### config.mk
export PLATFORM = ihp-sg13g2
export DESIGN_NAME = imem_line_buffer
export DESIGN_NICKNAME = d
export VERILOG_FILES = /design/src/rtl/imem_line_buffer.sv
export SDC_FILE = /design/constraint.sdc
export NUM_CORES = 1
export LEC_CHECK = 0
export BUFFER_PORTS_ARGS = -buffer_cell sg13g2_buf_2
export CORE_MARGIN = 18
export CORE_UTILIZATION = 59
export CTS_CLUSTER_DIAMETER = 100
export CTS_CLUSTER_SIZE = 7
export DETAILED_ROUTE_END_ITERATION = 8
export GPL_ROUTABILITY_DRIVEN = 0
export GPL_TIMING_DRIVEN = 0
export PLACE_DENSITY_LB_ADDON = 0.3
export SYNTH_ARGS = -nofsm -noshare
export SYNTH_HDL_FRONTEND = slang
export SYNTH_SLANG_ARGS = --single-unit
### constraint.sdc
create_clock -name clk -period 3.5 [get_ports clk]
set_input_delay 0.35 -clock clk [delete_from_list [all_inputs] [get_ports clk]]
set_output_delay 0.35 -clock clk [all_outputs]
set_load 0.01 [all_outputs]
### src/rtl/imem_line_buffer.sv
// imem_line_buffer: single-line instruction buffer between the fetch stage and
// the backing-memory arbiter. A hit answers one cycle after the request. A miss
// refills the whole line as a burst of 64-bit beats, then answers.
//
// Ports:
//   clk, rst          clock; asynchronous active-high reset
//   imem_addr/rmask   fetch word request (rmask != 0 means a read this cycle)
//   imem_rdata/resp   registered response word and one-cycle strobe
//   i_invalidate      drops the line-valid bit (fence.i)
//   bmem_addr/read    line-aligned burst request, held until bmem_ready
//   bmem_ready        burst request accepted
//   bmem_rdata/rvalid burst beats, ascending address order
//
// Optional feature: define IMEM_LB_STATS_EN to add the saturating hit_count and
// miss_count outputs. Without it the ports and counters are absent.

module imem_line_buffer #(
    parameter int unsigned BEATS = 4
) (
    input  logic        clk,
    input  logic        rst,
    input  logic [31:0] imem_addr,
    input  logic [3:0]  imem_rmask,
    output logic [31:0] imem_rdata,
    output logic        imem_resp,
    input  logic        i_invalidate,
    output logic [31:0] bmem_addr,
    output logic        bmem_read,
    input  logic        bmem_ready,
    input  logic [63:0] bmem_rdata,
    input  logic        bmem_rvalid
`ifdef IMEM_LB_STATS_EN
    ,
    output logic [31:0] hit_count,
    output logic [31:0] miss_count
`endif
);

    localparam int unsigned LINE_BYTES = 8 * BEATS;
    localparam int unsigned OFF_W      = $clog2(LINE_BYTES);
    localparam int unsigned CNT_W      = $clog2(BEATS);
    localparam int unsigned WORDS      = 2 * BEATS;
    localparam int unsigned WSEL_W     = CNT_W + 1;
    localparam int unsigned TAG_W      = 32 - OFF_W;

    typedef enum logic [1:0] {IDLE, REQ, FILL, RESP} state_t;

    state_t                    state_q, state_d;
    logic [31:0]               addr_q, addr_d;
    logic [CNT_W-1:0]          cnt_q, cnt_d;
    logic                      valid_q, valid_d;
    logic [TAG_W-1:0]          tag_q, tag_d;
    logic                      inv_pend_q, inv_pend_d;
    logic [WORDS-1:0][31:0]    line_q, line_d;
    logic                      resp_d;
    logic [31:0]               rdata_d;
    logic                      bmem_read_d;
    logic [31:0]               bmem_addr_d;

    logic                      req_accept_c, hit_c, miss_c, beat_wr_c, fill_done_c;
    logic [WSEL_W-1:0]         beat_lo_c, beat_hi_c;
    logic                      unused_addr_bits;

    assign unused_addr_bits = ^imem_addr[1:0];

    // Request qualification; hit is suppressed by a same-cycle invalidate
    assign req_accept_c = ((state_q == IDLE) || (state_q == RESP)) && (imem_rmask != 4'b0);
    assign hit_c        = req_accept_c && valid_q && (tag_q == imem_addr[31:OFF_W]) && !i_invalidate;
    assign miss_c       = req_accept_c && !hit_c;
    assign beat_wr_c    = (state_q == FILL) && bmem_rvalid;
    assign fill_done_c  = beat_wr_c && (cnt_q == CNT_W'(BEATS - 1));
    assign beat_lo_c    = {cnt_q, 1'b0};
    assign beat_hi_c    = {cnt_q, 1'b1};

    // State register
    always_ff @(posedge clk or posedge rst) begin
        if (rst) state_q <= IDLE;
        else     state_q <= state_d;
    end

    // Next-state logic
    always_comb begin
        state_d = state_q;
        case (state_q)
            IDLE:    if (hit_c) state_d = RESP; else if (miss_c) state_d = REQ;
            REQ:     if (bmem_ready) state_d = FILL;
            FILL:    if (fill_done_c) state_d = RESP;
            RESP:    if (hit_c) state_d = RESP; else if (miss_c) state_d = REQ; else state_d = IDLE;
            default: state_d = IDLE;
        endcase
    end

    // Output / datapath next values
    always_comb begin
        resp_d      = 1'b0;
        rdata_d     = '0;
        bmem_read_d = 1'b0;
        bmem_addr_d = '0;
        addr_d      = addr_q;
        cnt_d       = cnt_q;
        valid_d     = valid_q;
        tag_d       = tag_q;
        inv_pend_d  = inv_pend_q;
        line_d      = line_q;

        // Incoming beat merged so the final beat can be forwarded in the same cycle
        if (beat_wr_c) begin
            line_d[beat_lo_c] = bmem_rdata[31:0];
            line_d[beat_hi_c] = bmem_rdata[63:32];
            cnt_d             = cnt_q + CNT_W'(1);
        end

        if (req_accept_c) addr_d = imem_addr;

        if (hit_c) begin
            resp_d  = 1'b1;
            rdata_d = line_q[imem_addr[OFF_W-1:2]];
        end

        if (miss_c) begin
            bmem_read_d = 1'b1;
            bmem_addr_d = {imem_addr[31:OFF_W], OFF_W'(0)};
            inv_pend_d  = 1'b0;
        end

        if (state_q == REQ) begin
            if (bmem_ready) begin
                cnt_d = '0;
            end else begin
                bmem_read_d = 1'b1;
                bmem_addr_d = bmem_addr;
            end
        end

        // Invalidate seen mid-refill must leave the line invalid once it lands
        if (((state_q == REQ) || (state_q == FILL)) && i_invalidate) inv_pend_d = 1'b1;

        if (fill_done_c) begin
            resp_d  = 1'b1;
            rdata_d = line_d[addr_q[OFF_W-1:2]];
            tag_d   = addr_q[31:OFF_W];
            valid_d = !(inv_pend_q || i_invalidate);
        end

        if (i_invalidate) valid_d = 1'b0;
    end

    // Registered outputs and control state
    always_ff @(posedge clk or posedge rst) begin
        if (rst) begin
            imem_resp  <= 1'b0;
            imem_rdata <= '0;
            bmem_read  <= 1'b0;
            bmem_addr  <= '0;
            addr_q     <= '0;
            cnt_q      <= '0;
            valid_q    <= 1'b0;
            tag_q      <= '0;
            inv_pend_q <= 1'b0;
        end else begin
            imem_resp  <= resp_d;
            imem_rdata <= rdata_d;
            bmem_read  <= bmem_read_d;
            bmem_addr  <= bmem_addr_d;
            addr_q     <= addr_d;
            cnt_q      <= cnt_d;
            valid_q    <= valid_d;
            tag_q      <= tag_d;
            inv_pend_q <= inv_pend_d;
        end
    end

    // Line data array; contents are meaningless until valid is set
    always_ff @(posedge clk) begin
        line_q <= line_d;
    end

`ifdef IMEM_LB_STATS_EN
    // Saturating hit/miss statistics
    always_ff @(posedge clk or posedge rst) begin
        if (rst) begin
            hit_count  <= '0;
            miss_count <= '0;
        end else begin
            if (hit_c && (hit_count != 32'hFFFF_FFFF))   hit_count  <= hit_count + 32'd1;
            if (miss_c && (miss_count != 32'hFFFF_FFFF)) miss_count <= miss_count + 32'd1;
        end
    end
`endif

endmodule

======== After elaboration in Yosys (flattened, before gate mapping) ========
Cells that the tools add are included.
W data, S select, Z words.
cells by class
  $add $sub $neg .......................... 1
  muxes and demuxes ....................... 35
  reduce and logical (&&, ||, !) cells .... 21
  equal/unequal tests ..................... 8
  $lt $le $gt $ge ......................... 6
operators with widths
  operator               number
  $bwmux W256            2
  $mux W32               9
  $mux W256              1
  $bmux W32 S3           2
  $demux W32 S2          2
  $eq A27 B27 Y1         1
  $lt A3 B4 Y1 const B   4
  $mux W2                8
  $logic_and A1 B1 Y1    10
  $mux W1                10
  $pmux W2 S4            1
  $eq A2 B2 Y1 const B   3
  $ge A3 B1 Y1 const B   2
  $ne A2 B2 Y1 const B   2
  $reduce_bool A2 Y1     2
  $reduce_bool A4 Y1     1
  $logic_not A1 Y1       3
  $logic_or A1 B1 Y1     3
  $ne A3 B3 Y1 const B   1
  $reduce_and A3 Y1      1
  $add A2 B1 Y2 const B  1
  $eq A2 B1 Y1 const B   1
  $logic_not A2 Y1       1
word-level totals
  output and inout port bits .............. 66
  flip-flop bits (word level) ............. 387
  logic and storage cells ................. 89
  bits of input ports ..................... 105

======== Longest topological paths before layout ========
Gate-level depths: netlist (run 1).
  depth in word-level cells ............... 11
  mapped depth ............................ 11
  mapped depth without buffers ............ 6

======== Worst setup path after synthesis (run 1) ========
No wires, ideal clock.
  kind .................................... in2reg
  start point ............................. input imem_addr[2]
  end point ............................... register imem_rdata[16]
  path buffers ............................ 2
  data required time ...................... 3373 ps
  arrival time ............................ 1267 ps
  cell stages on the path ................. 6
  library setup time ...................... 127 ps
  setup slack ............................. 2106 ps
  cell sequence ........................... buf_1 > buf_1 > mux4_1 > mux2_1 > nand2_1 > nand3_1
on the way
  cells in the longest elaborated chain, start to end .. 4
ends and longest elaborated chain
  item                            line  source
  start, declared                 22    input logic [31:0] imem_addr,
  $bmux W32 S3                    117   rdata_d = line_q[imem_addr[OFF_W-1:2]];
  $mux W32 (implied by the code)  117
  $mux W32                        115   if (hit_c) begin
  $mux W32                        138   if (fill_done_c) begin
  named net rdata_d[16]           56    logic [31:0] rdata_d;
  end signal, assigned            162   imem_rdata <= rdata_d;
  end, declared                   24    output logic [31:0] imem_rdata,
The timed path passes the listed nets, and every way through them passes these cells. The select of a mux whose other input is x is not followed.
A chain may end at the register's enable or synchronous reset.

==> metrics.md, run 1 <==
| Metric | Value |
|---|---|
| Status | `completed` |
| Worst path top cell family by delay | `buffers and inverters` |
| Detailed Place HPWL | `~56000 um` |
| Final setup vio count | `0` |
| Hold slack | `about 0.17 ns` |
| Mapped Area | `34400 um2` |
| CTS tree | `done` |
| Pwr Total | `0.0158 W` |
| FF-to-FF path depth | `11` |
| Worst vdd ir | `6840 uV` |
| Post-route ant nets | `0` |
| Drt wl/cell | `39.6 um` |
| Setup TNS | `0 ns` |
| Setup CP Type | `flip-flop to flip-flop` |
| Distinct cells, synth | `36` |
| CP max-delay cell | `buf_1` |
| TritonRoute pass-1 iters | `4` |
| DR vias | `~12000` |
| Share of layout cells above drive strength 1 | `0.212` |
| RSZ-0062 raised after global routing | `false` |
| Seq cells post-synth | `380` |
| Critical path launch point type | `flip-flop` |
| Largest net degree at the start of global routing | `9` |
| MaxCap Viol Count | `0` |
| Hold Path Class | `primary input to flip-flop` |
| Seq. cell area | `18600 um2` |
| Placed insts | `about 1800` |
| Max-fanout violation count | `0` |
| Pins Over Slew Limit | `0` |
| Post-layout min period | `2.50 ns` |
| Crit. End Element | `flip-flop` |
| Worst slew pin tran | `0.611 ns` |
| Crit path DAT | `2.68 ns` |
| CP Depth | `11` |
| Post-route clock period utilization | `0.715` |
| CTS clock-pin slew for the worst setup and hold paths | `approximately 0.020 ns` |
| Die area | `77100 um2` |
| CP Buf/Inv Count | `5` |
| R2R Setup Slk | `1.0 ns` |
| Post-synthesis sequential area ratio | `0.541` |
| Final Hold Viols | `0` |
| GRT Residual Overflow | `0` |
| Max incr delay on CP | `0.47 ns` |
| F_max | `roughly 0.40 GHz` |
| Die Wd | `between 200 and 300 um` |
| Core area | `57400 um2` |
| IO Pins | `171` |
| Initial cell density of the core | `0.600` |
| Iter 0 DRT Violations | `690` |
| Ys Warns | `1` |
| Multi-input gate area | `14000 um2` |
| Die Y | `278 um` |
| Initial antenna violation count | `0` |
| GRT Overall Usage | `0.124` |
| CP Max Fanout | `8` |
| Critical Path RT | `between 3 and 4 ns` |
| H-tree levels | `3` |
| Tap Count | `0` |
| Worst hold stages | `2` |
| WL final | `73500 um` |
| Area Overhead vs Synth | `20.0%` |
| First-pass GRT wire length | `roughly 110000 um` |
| Relative slew slack | `0.756` |
| Post-cts sizing count | `0` |
| # clock sinks | `380` |
| Root buffer cell | `buf_8` |
| Routed vias/inst | `~6.5` |
| # DRC | `0` |
| Vias in the first global route | `13100` |
| DP Area | `38500 um2` |
| Port-buffer cells | `160` |
| Num rows | `63` |
| Synthesized area per cell | `27.1 um2` |
| Worst skew pair latency | `0.34 ns` |
| Postcts setup bufs | `0` |
| Finished Cell Area | `41300 um2` |
| Clock Skews | `between 0.01 and 0.015 ns` |
| Clock buffer count from CTS | `64` |
| Critical path cell sequence | `buf_16, nand3_1, nor3_2, buf_8, buf_1, buf_16, buf_1, mux2_1, mux2_1, a22oi_1, nand3_1` |
| Fillers | `about 2400` |
| Nets | `1962` |
| Fin cells | `1857` |
| Clock Path Buffers | `3` |
| Hold_buf cts | `0` |
| Power Dens Cells | `383 nW/um2` |
| Leakage power total | `1330 nW` |
| Mapped Cells | `between 1000 and 1500` |
| ANT cells | `0` |
==> logic make-up after synthesis <==
logic type | share of synthesized area
AND/OR/NAND/NOR | 0.0512
buffers and inverters | 0.0533
multiplexers | 0.323
XOR/XNOR | 0.00801
other | 0.000422
flip-flops | 0.541
AO/OA/AOI/OAI | 0.0233
==> cells in the final DEF (no fill, tap or decap), types with 26 or more instances in the layout <==
cell type	Yosys	final
nand2_1	45	45
buf_1	33	136
buf_16	13	70
nand2_2	26	26
mux2_1	348	348
a22oi_1	32	32
buf_8	27	36
mux4_1	96	96
nand3_1	34	34
a21o_1	27	27
and2_1	29	29
mux2_2	58	58
dfrbpq_1	380	380
buf_2	20	180
tiehi	1	256
==> power by group <==
part	internal, W	switching (W)
sequential	0.00771	0.000438
clock	0.00254	0.00131
combinational	0.00229	0.00155
==> synth_stat cells <==
cell,instances,area (um2)
inv_1,8,43.5
nor3_2,4,65.3
nor2_1,8,58.1
dfrbpq_1,380,18600
buf_1,33,240
nand2_1,45,327
tielo,1,7.26
nor2b_2,1,12.7
buf_2,20,181
nand2_2,26,283
nand3_1,34,308
a221oi_1,2,29.0
or3_1,1,12.7
nor2_2,1,10.9
a22oi_1,32,347
or2_1,3,27.2
mux4_1,96,3660
a21o_1,27,343
buf_8,27,637
mux2_2,58,1160
nand4_1,3,32.7
nand2b_2,1,14.5
nand2b_1,1,9.07
xor2_1,15,218
nor3_1,4,36.3
o21ai_1,4,36.3
and2_1,29,263
buf_16,13,590
nor4_2,6,131
mux2_1,348,6310
nor4_1,4,43.5
nor2b_1,14,127
a21oi_1,5,45.4
buf_4,10,145
tiehi,1,7.26
xnor2_1,4,58.1
==> flip-flops by register name (all words and copies together) (netlist names) <==
name	count
bmem_read	1
imem_rdata	32
imem_resp	1
inv_pend_q	1
state_q	2
cnt_q	2
valid_q	1
addr_q	30
bmem_addr	27
tag_q	27
line_q	256
==> layer usage <==
| layer | track usage | routed length (um) | vias to the layer above |
|---|---|---|---|
| Metal2 | 0.304 | 38600 | 5831 |
| Metal4 | 0.00527 | 2150 | 4 |
| Metal5 | 0 | 49 | - |
| Metal1 | - | - | 6015 |
| Metal3 | 0.197 | 32800 | 253 |
==> metrics by stage <==
step	worst slack [ns]	utilization
3_5_place_dp	0.890	0.671
4_1_cts	1.01	0.720
3_3_place_gp	-0.226	0.658
2_1_floorplan	0.820	-
6_report	0.998	0.720
5_1_grt	0.917	0.720
==> path summary, 6_finish.rpt <==
| path | from | endpoint |
|---|---|---|
| min | i_invalidate | valid_q |
| max | state_q[1] | imem_rdata[1] |
| min in group asynchronous | rst | imem_rdata[29] |
| max reg2reg | state_q[1] | imem_rdata[1] |
| min reg2reg | inv_pend_q | inv_pend_q |
| max in group asynchronous | rst | imem_rdata[12] |
==> cell type report <==
class,count,share of cell area
sequential,380,0.451
multi-input combinational,776,0.338
clock buffer,66,0.0677
timing repair buffer,263,0.0532
tie,261,0.0459
buffer,103,0.0434
inverter,8,0.00105
Note: power is estimated with default switching activity, not from simulation.
==> run 2, diff against run 1 <==
- clock period: 3.5 -> 2.4 ns (I/O delays scaled with it)
==> metrics.md, run 2 (same netlist as run 1, synthesis figures left out) <==
| Metric | Value |
|---|---|
| Status | `completed` |
| TritonRoute pass-1 iters | `6` |
| Critical path cell sequence | `buf_8, nand2b_2, nor3_2, buf_8, buf_1, buf_8, buf_1, mux2_1, mux4_1, nand2_2, nand3_1` |
| Setup TNS | `0 ns` |
| Crit. End Element | `flip-flop` |
| Root buffer cell | `buf_8` |
| Largest register FFs | `256` |
| Min-Delay Endpoint | `valid_q` |
| CTS clock-pin slew for the worst setup and hold paths | `0.03 ns` |
| R2R Setup Slk | `0.12 ns` |
| Final Hold Viols | `0` |
| Postcts setup bufs | `0` |
| RSZ-0062 raised after global routing | `false` |
| Internal | `0.0183 W` |
| Initial cell density of the core | `0.600` |
| Most frequent cells in the layout | `dfrbpq_1, mux2_1, tiehi, buf_2, buf_1` |
| Commonest non-fill, non-tap cell in the layout | `dfrbpq_1` |
| WL final | `around 74000 um` |
| Core area | `57400 um2` |
| Post-layout min period | `2.28 ns` |
| Hold_buf cts | `0` |
| First-pass GRT wire length | `108000 um` |
| Crit Reg-Reg Endpoint | `imem_rdata[13]` |
| Share of layout cells above drive strength 1 | `0.214` |
| Die area | `77100 um2` |
| CP Buf/Inv Count | `5` |
| Crit path DAT | `2.46 ns` |
| Clock Path Buffers | `3` |
| Iter 0 DRT Violations | `589` |
| Num rows | `63` |
| Initial antenna violation count | `0` |
| Port-buffer cells | `160` |
| Share of total power in the clock network | `0.243` |
| Sw Ratio | `0.208` |
| Hold Path Class | `primary input to flip-flop` |
| Worst slew pin tran | `0.560 ns` |
| DR vias | `12200` |
| Worst hold stages | `2` |
| Max incr delay on CP | `0.34 ns` |
| Seq pwr share | `0.514` |
| IO Pins | `171` |
| Post-route ant nets | `0` |
| Max-fanout violation count | `0` |
| ANT cells | `0` |
| Critical Path RT | `2.58 ns` |
| Detailed Place HPWL | `56000 um` |
| Seq. cell area | `roughly 19000 um2` |
| CP Max Fanout | `8` |
| Worst vdd ir | `8370 uV` |
| FF-to-FF path depth | `11` |
| Most flops, register | `line_q` |
| Leakage power total | `1350 nW` |
| Worst skew pair latency | `~0.34 ns` |
| Fillers | `2290` |
| Clock Skews | `0.0119 ns` |
| Final setup vio count | `0` |
| H-tree levels | `3` |
| MaxCap Viol Count | `0` |
| CP max-delay cell | `buf_1` |
| Nets | `1962` |
| Pins Over Slew Limit | `0` |
| CTS tree | `done` |
| Routed vias/inst | `6.58` |
| Regs by FF count | `line_q x256, imem_rdata x32, addr_q x30` |
| Critical path launch point type | `flip-flop` |
| Die Y | `278 um` |
| Die Wd | `278 um` |
| Fin util | `0.720` |
| Logic pwr share | `0.242` |
| Drt wl/cell | `39.8 um` |
| Vias in the first global route | `~13000` |
| Hold Path Origin | `i_invalidate` |
| NetSw | `approximately 0.0048 W` |
| Hold slack | `roughly 0.075 ns` |
| # clock sinks | `380` |
| Critical Path Most Common Cell | `buf_8` |
| GRT Residual Overflow | `0` |
| Tap Count | `0` |
| Clock buffer count from CTS | `64` |
| Placed insts | `1791` |
| F_max | `0.439 GHz` |
| Relative slew slack | `0.777` |
| Setup CP Type | `flip-flop to flip-flop` |
| Fin cells | `~1900` |
| FF-to-FF Start | `state_q[0]` |
| CP Depth | `11` |
| GRT Overall Usage | `0.124` |
| Worst path top cell family by delay | `buffers and inverters` |
| Multi-input gate area | `between 10000 and 15000 um2` |
| # DRC | `0` |
| Power Dens Cells | `559 nW/um2` |
| Area Overhead vs Synth | `20.0%` |
| Post-route clock period utilization | `0.950` |
| Largest net degree at the start of global routing | `9` |
run 2: cell count changes in the layout (fill, tap and decap cells not counted):
cell,change
buf_1,-3
buf_2,+3
inv_1,-1
inv_2,+1
run 2: worst reg2reg max path: stages (launching register included):
cell and delay [ns]:
dfrbpq_1 0.18, buf_8 0.08, nand2b_2 0.14, nor3_2 0.14, buf_8 0.11, buf_1 0.33, buf_8 0.18, buf_1 0.34
mux2_1 0.26, mux4_1 0.21, nand2_2 0.04, nand3_1 0.13
run 2: how the worst max path moves through the flow:
| stage | startpoint | endpoint | slack, ns |
|---|---|---|---|
| finish | state_q[0] | imem_rdata[13] | 0.12 |
| global route | state_q[0] | imem_rdata[13] | 0.005 |
| CTS | state_q[0] | imem_rdata[13] | 0.08 |
| detailed placement | bmem_rvalid | imem_rdata[31] | -0.09 |
| global placement | rst | imem_rdata[9] | 0.24 |
| floorplan | rst | addr_q[10] | 0.86 |
run 2: area by class of cell:
type                       count  share of cell area
sequential                   380               0.451
buffer                       103              0.0434
timing repair buffer         263              0.0534
multi-input combinational    776               0.338
inverter                       8             0.00110
tie                          261              0.0458
clock buffer                  66              0.0677
run 2: metrics by stage:
stage / setup WS (ns) / cell area, um2 / total power (W)
4_1_cts: 0.0768 / 41300 / 0.0231
3_5_place_dp: -0.0868 / 38500 / 0.0175
5_1_grt: 0.00508 / 41300 / 0.0238
6_report: 0.120 / 41300 / 0.0231
2_1_floorplan: 0.865 / 36300 / 0.0160
3_3_place_gp: 0.242 / 37800 / 0.0171
run 2: what timing repair did:
| action | in CTS | in global routing |
|---|---|---|
| endpoints found under the setup margin | 23 | 1 |
| gates resized for setup | 2 | 1 |
| pin swaps | 0 | 0 |
run 2: power groups by stage:
| stage | Sequential (W) | Clock [W] | Combinational (W) |
|---|---|---|---|
| after detailed placement | 0.0119 | 0 | 0.00553 |
| after CTS | 0.0119 | 0.00561 | 0.00559 |
| after floorplan | 0.0118 | 0 | 0.00422 |
| after global routing | 0.0120 | 0.00583 | 0.00597 |
| after global placement | 0.0119 | 0 | 0.00527 |
| final | 0.0119 | 0.00561 | 0.00560 |
run 2: routing by layer:
metal,up-vias,GRT usage,wire length (um)
Metal1,6032,-,-
Metal2,5878,0.302,38400
Metal3,291,0.202,33000
Metal4,17,0.00269,2250
Metal5,-,0.000582,198
==> run 3, diff against run 2 <==
- PLACE_DENSITY: not set -> 0.91
- PLACE_DENSITY_LB_ADDON: 0.3 -> not set
==> metrics.md, run 3 (same netlist as run 1, synthesis figures left out) <==
| Metric | Value |
|---|---|
| Clock Path Buffers | `3` |
| Fin util | `0.720` |
| Area Overhead vs Synth | `19.9%` |
| Fin cells | `1858` |
| Clock Skews | `0.0101 ns` |
| Final setup vio count | `0` |
| Power Dens Cells | `559 nW/um2` |
| RSZ-0062 raised after global routing | `false` |
| IO Pins | `171` |
| Worst vdd ir | `7800 uV` |
| Routed vias/inst | `6.65` |
| Vias in the first global route | `roughly 13000` |
| Largest net degree at the start of global routing | `9` |
| Commonest non-fill, non-tap cell in the layout | `dfrbpq_1` |
| Crit. End Element | `flip-flop` |
| DR vias | `12300` |
| Pins Over Slew Limit | `0` |
| # DRC | `0` |
| Hold Path Class | `primary input to flip-flop` |
| Largest register FFs | `256` |
| Regs by FF count | `line_q x256, imem_rdata x32, addr_q x30` |
| Detailed Place HPWL | `55600 um` |
| Clock buffer count from CTS | `64` |
| F_max | `0.435 GHz` |
| Nets | `1962` |
| Core area | `57400 um2` |
| Status | `completed` |
| ANT cells | `0` |
| Drt wl/cell | `40.3 um` |
| H-tree levels | `3` |
| Initial cell density of the core | `0.600` |
| Post-route ant nets | `0` |
| Leakage power total | `1370 nW` |
| First-pass GRT wire length | `110000 um` |
| TritonRoute pass-1 iters | `5` |
| Share of layout cells above drive strength 1 | `0.216` |
| CTS tree | `done` |
| # clock sinks | `380` |
| Port-buffer cells | `160` |
| Initial antenna violation count | `0` |
| Post-route clock period utilization | `0.959` |
| Worst skew pair latency | `0.34 ns` |
| Num rows | `63` |
| Most flops, register | `line_q` |
| CP Max Fanout | `8` |
| Post-layout min period | `2.30 ns` |
| GRT Overall Usage | `0.126` |
| Hold_buf cts | `0` |
| Die Y | `278 um` |
| Critical Path RT | `approximately 2.6 ns` |
| Placed insts | `1791` |
| WL final | `74900 um` |
| Tap Count | `0` |
| Setup CP Type | `flip-flop to flip-flop` |
| GRT Residual Overflow | `0` |
| Iter 0 DRT Violations | `731` |
| Critical path launch point type | `flip-flop` |
| Worst slew pin tran | `0.583 ns` |
| Relative slew slack | `0.768` |
| Final Hold Viols | `0` |
| CTS clock-pin slew for the worst setup and hold paths | `0.03 ns` |
| Die Wd | `278 um` |
| Crit path DAT | `between 2 and 2.5 ns` |
| Most frequent cells in the layout | `dfrbpq_1, mux2_1, tiehi, buf_2, buf_1` |
| Max-fanout violation count | `0` |
| Die area | `77100 um2` |
| MaxCap Viol Count | `0` |
| Root buffer cell | `buf_8` |
==> run 3: report_power, final <==
group          total (W)  switching, W  internal [W]
Sequential        0.0119      0.000672        0.0112
Combinational    0.00560       0.00226       0.00334
Clock            0.00555       0.00191       0.00364
==> run 3: what timing repair did <==
item,CTS,global route
gates resized for setup,3,4
endpoints found under the setup margin,16,5
setup buffers,0,0
pin swaps,0,0
==> run 3: worst paths after layout <==
path                               from        endpoint  slack (ns)  depth (start not counted)
setup / recovery             state_q[1]  imem_rdata[30]         0.1                         11
hold / removal             i_invalidate         valid_q        0.08                          2
setup reg to reg             state_q[1]  imem_rdata[30]         0.1                         11
hold reg to reg              inv_pend_q      inv_pend_q        0.29                          2
max in group asynchronous           rst      addr_q[29]        0.70                          8
min in group asynchronous           rst  imem_rdata[23]        0.35                          3
==> run 3: worst max-delay path: stages (launching register included) <==
cell      delay [ns]
dfrbpq_1        0.21
buf_16          0.09
nand3_1         0.15
nor3_2          0.13
buf_8           0.11
buf_2           0.27
buf_16          0.16
buf_1           0.28
mux2_1          0.24
mux2_1          0.13
a22oi_1         0.12
nand3_1         0.24
==> run 3: area by class of cell <==
type                       instances  area (um2)
tie                              261        1890
sequential                       380       18600
buffer                           103        1790
clock buffer                      65        2750
fill                            2203       16100
timing repair buffer             263        2210
multi-input combinational        776       14000
inverter                           8        45.4
clock inverter                     2        16.3
==> run 3: layer usage <==
layer,vias to the layer above,global-route usage,wire [um],part of all wire
Metal5,-,0.0000896,142,0.0019
Metal2,5932,0.319,39700,0.53
Metal1,6034,-,-,-
Metal4,13,0.00404,2880,0.038
Metal3,368,0.196,32200,0.43
==> run 3: through the flow <==
stage	hold slack [ns]	area, um2	TNS (ns)	power (W)	worst slack (ns)
finish	0.0753	41300	0	0.0231	0.0994
global route	0.0409	41300	0	0.0238	0.00565
CTS	0.0494	41300	0	0.0230	0.0126
detailed placement	0.277	38500	-1.15	0.0174	-0.200
global placement	0.271	37800	0	0.0171	0.292
floorplan	0.262	36300	0	0.0160	0.865
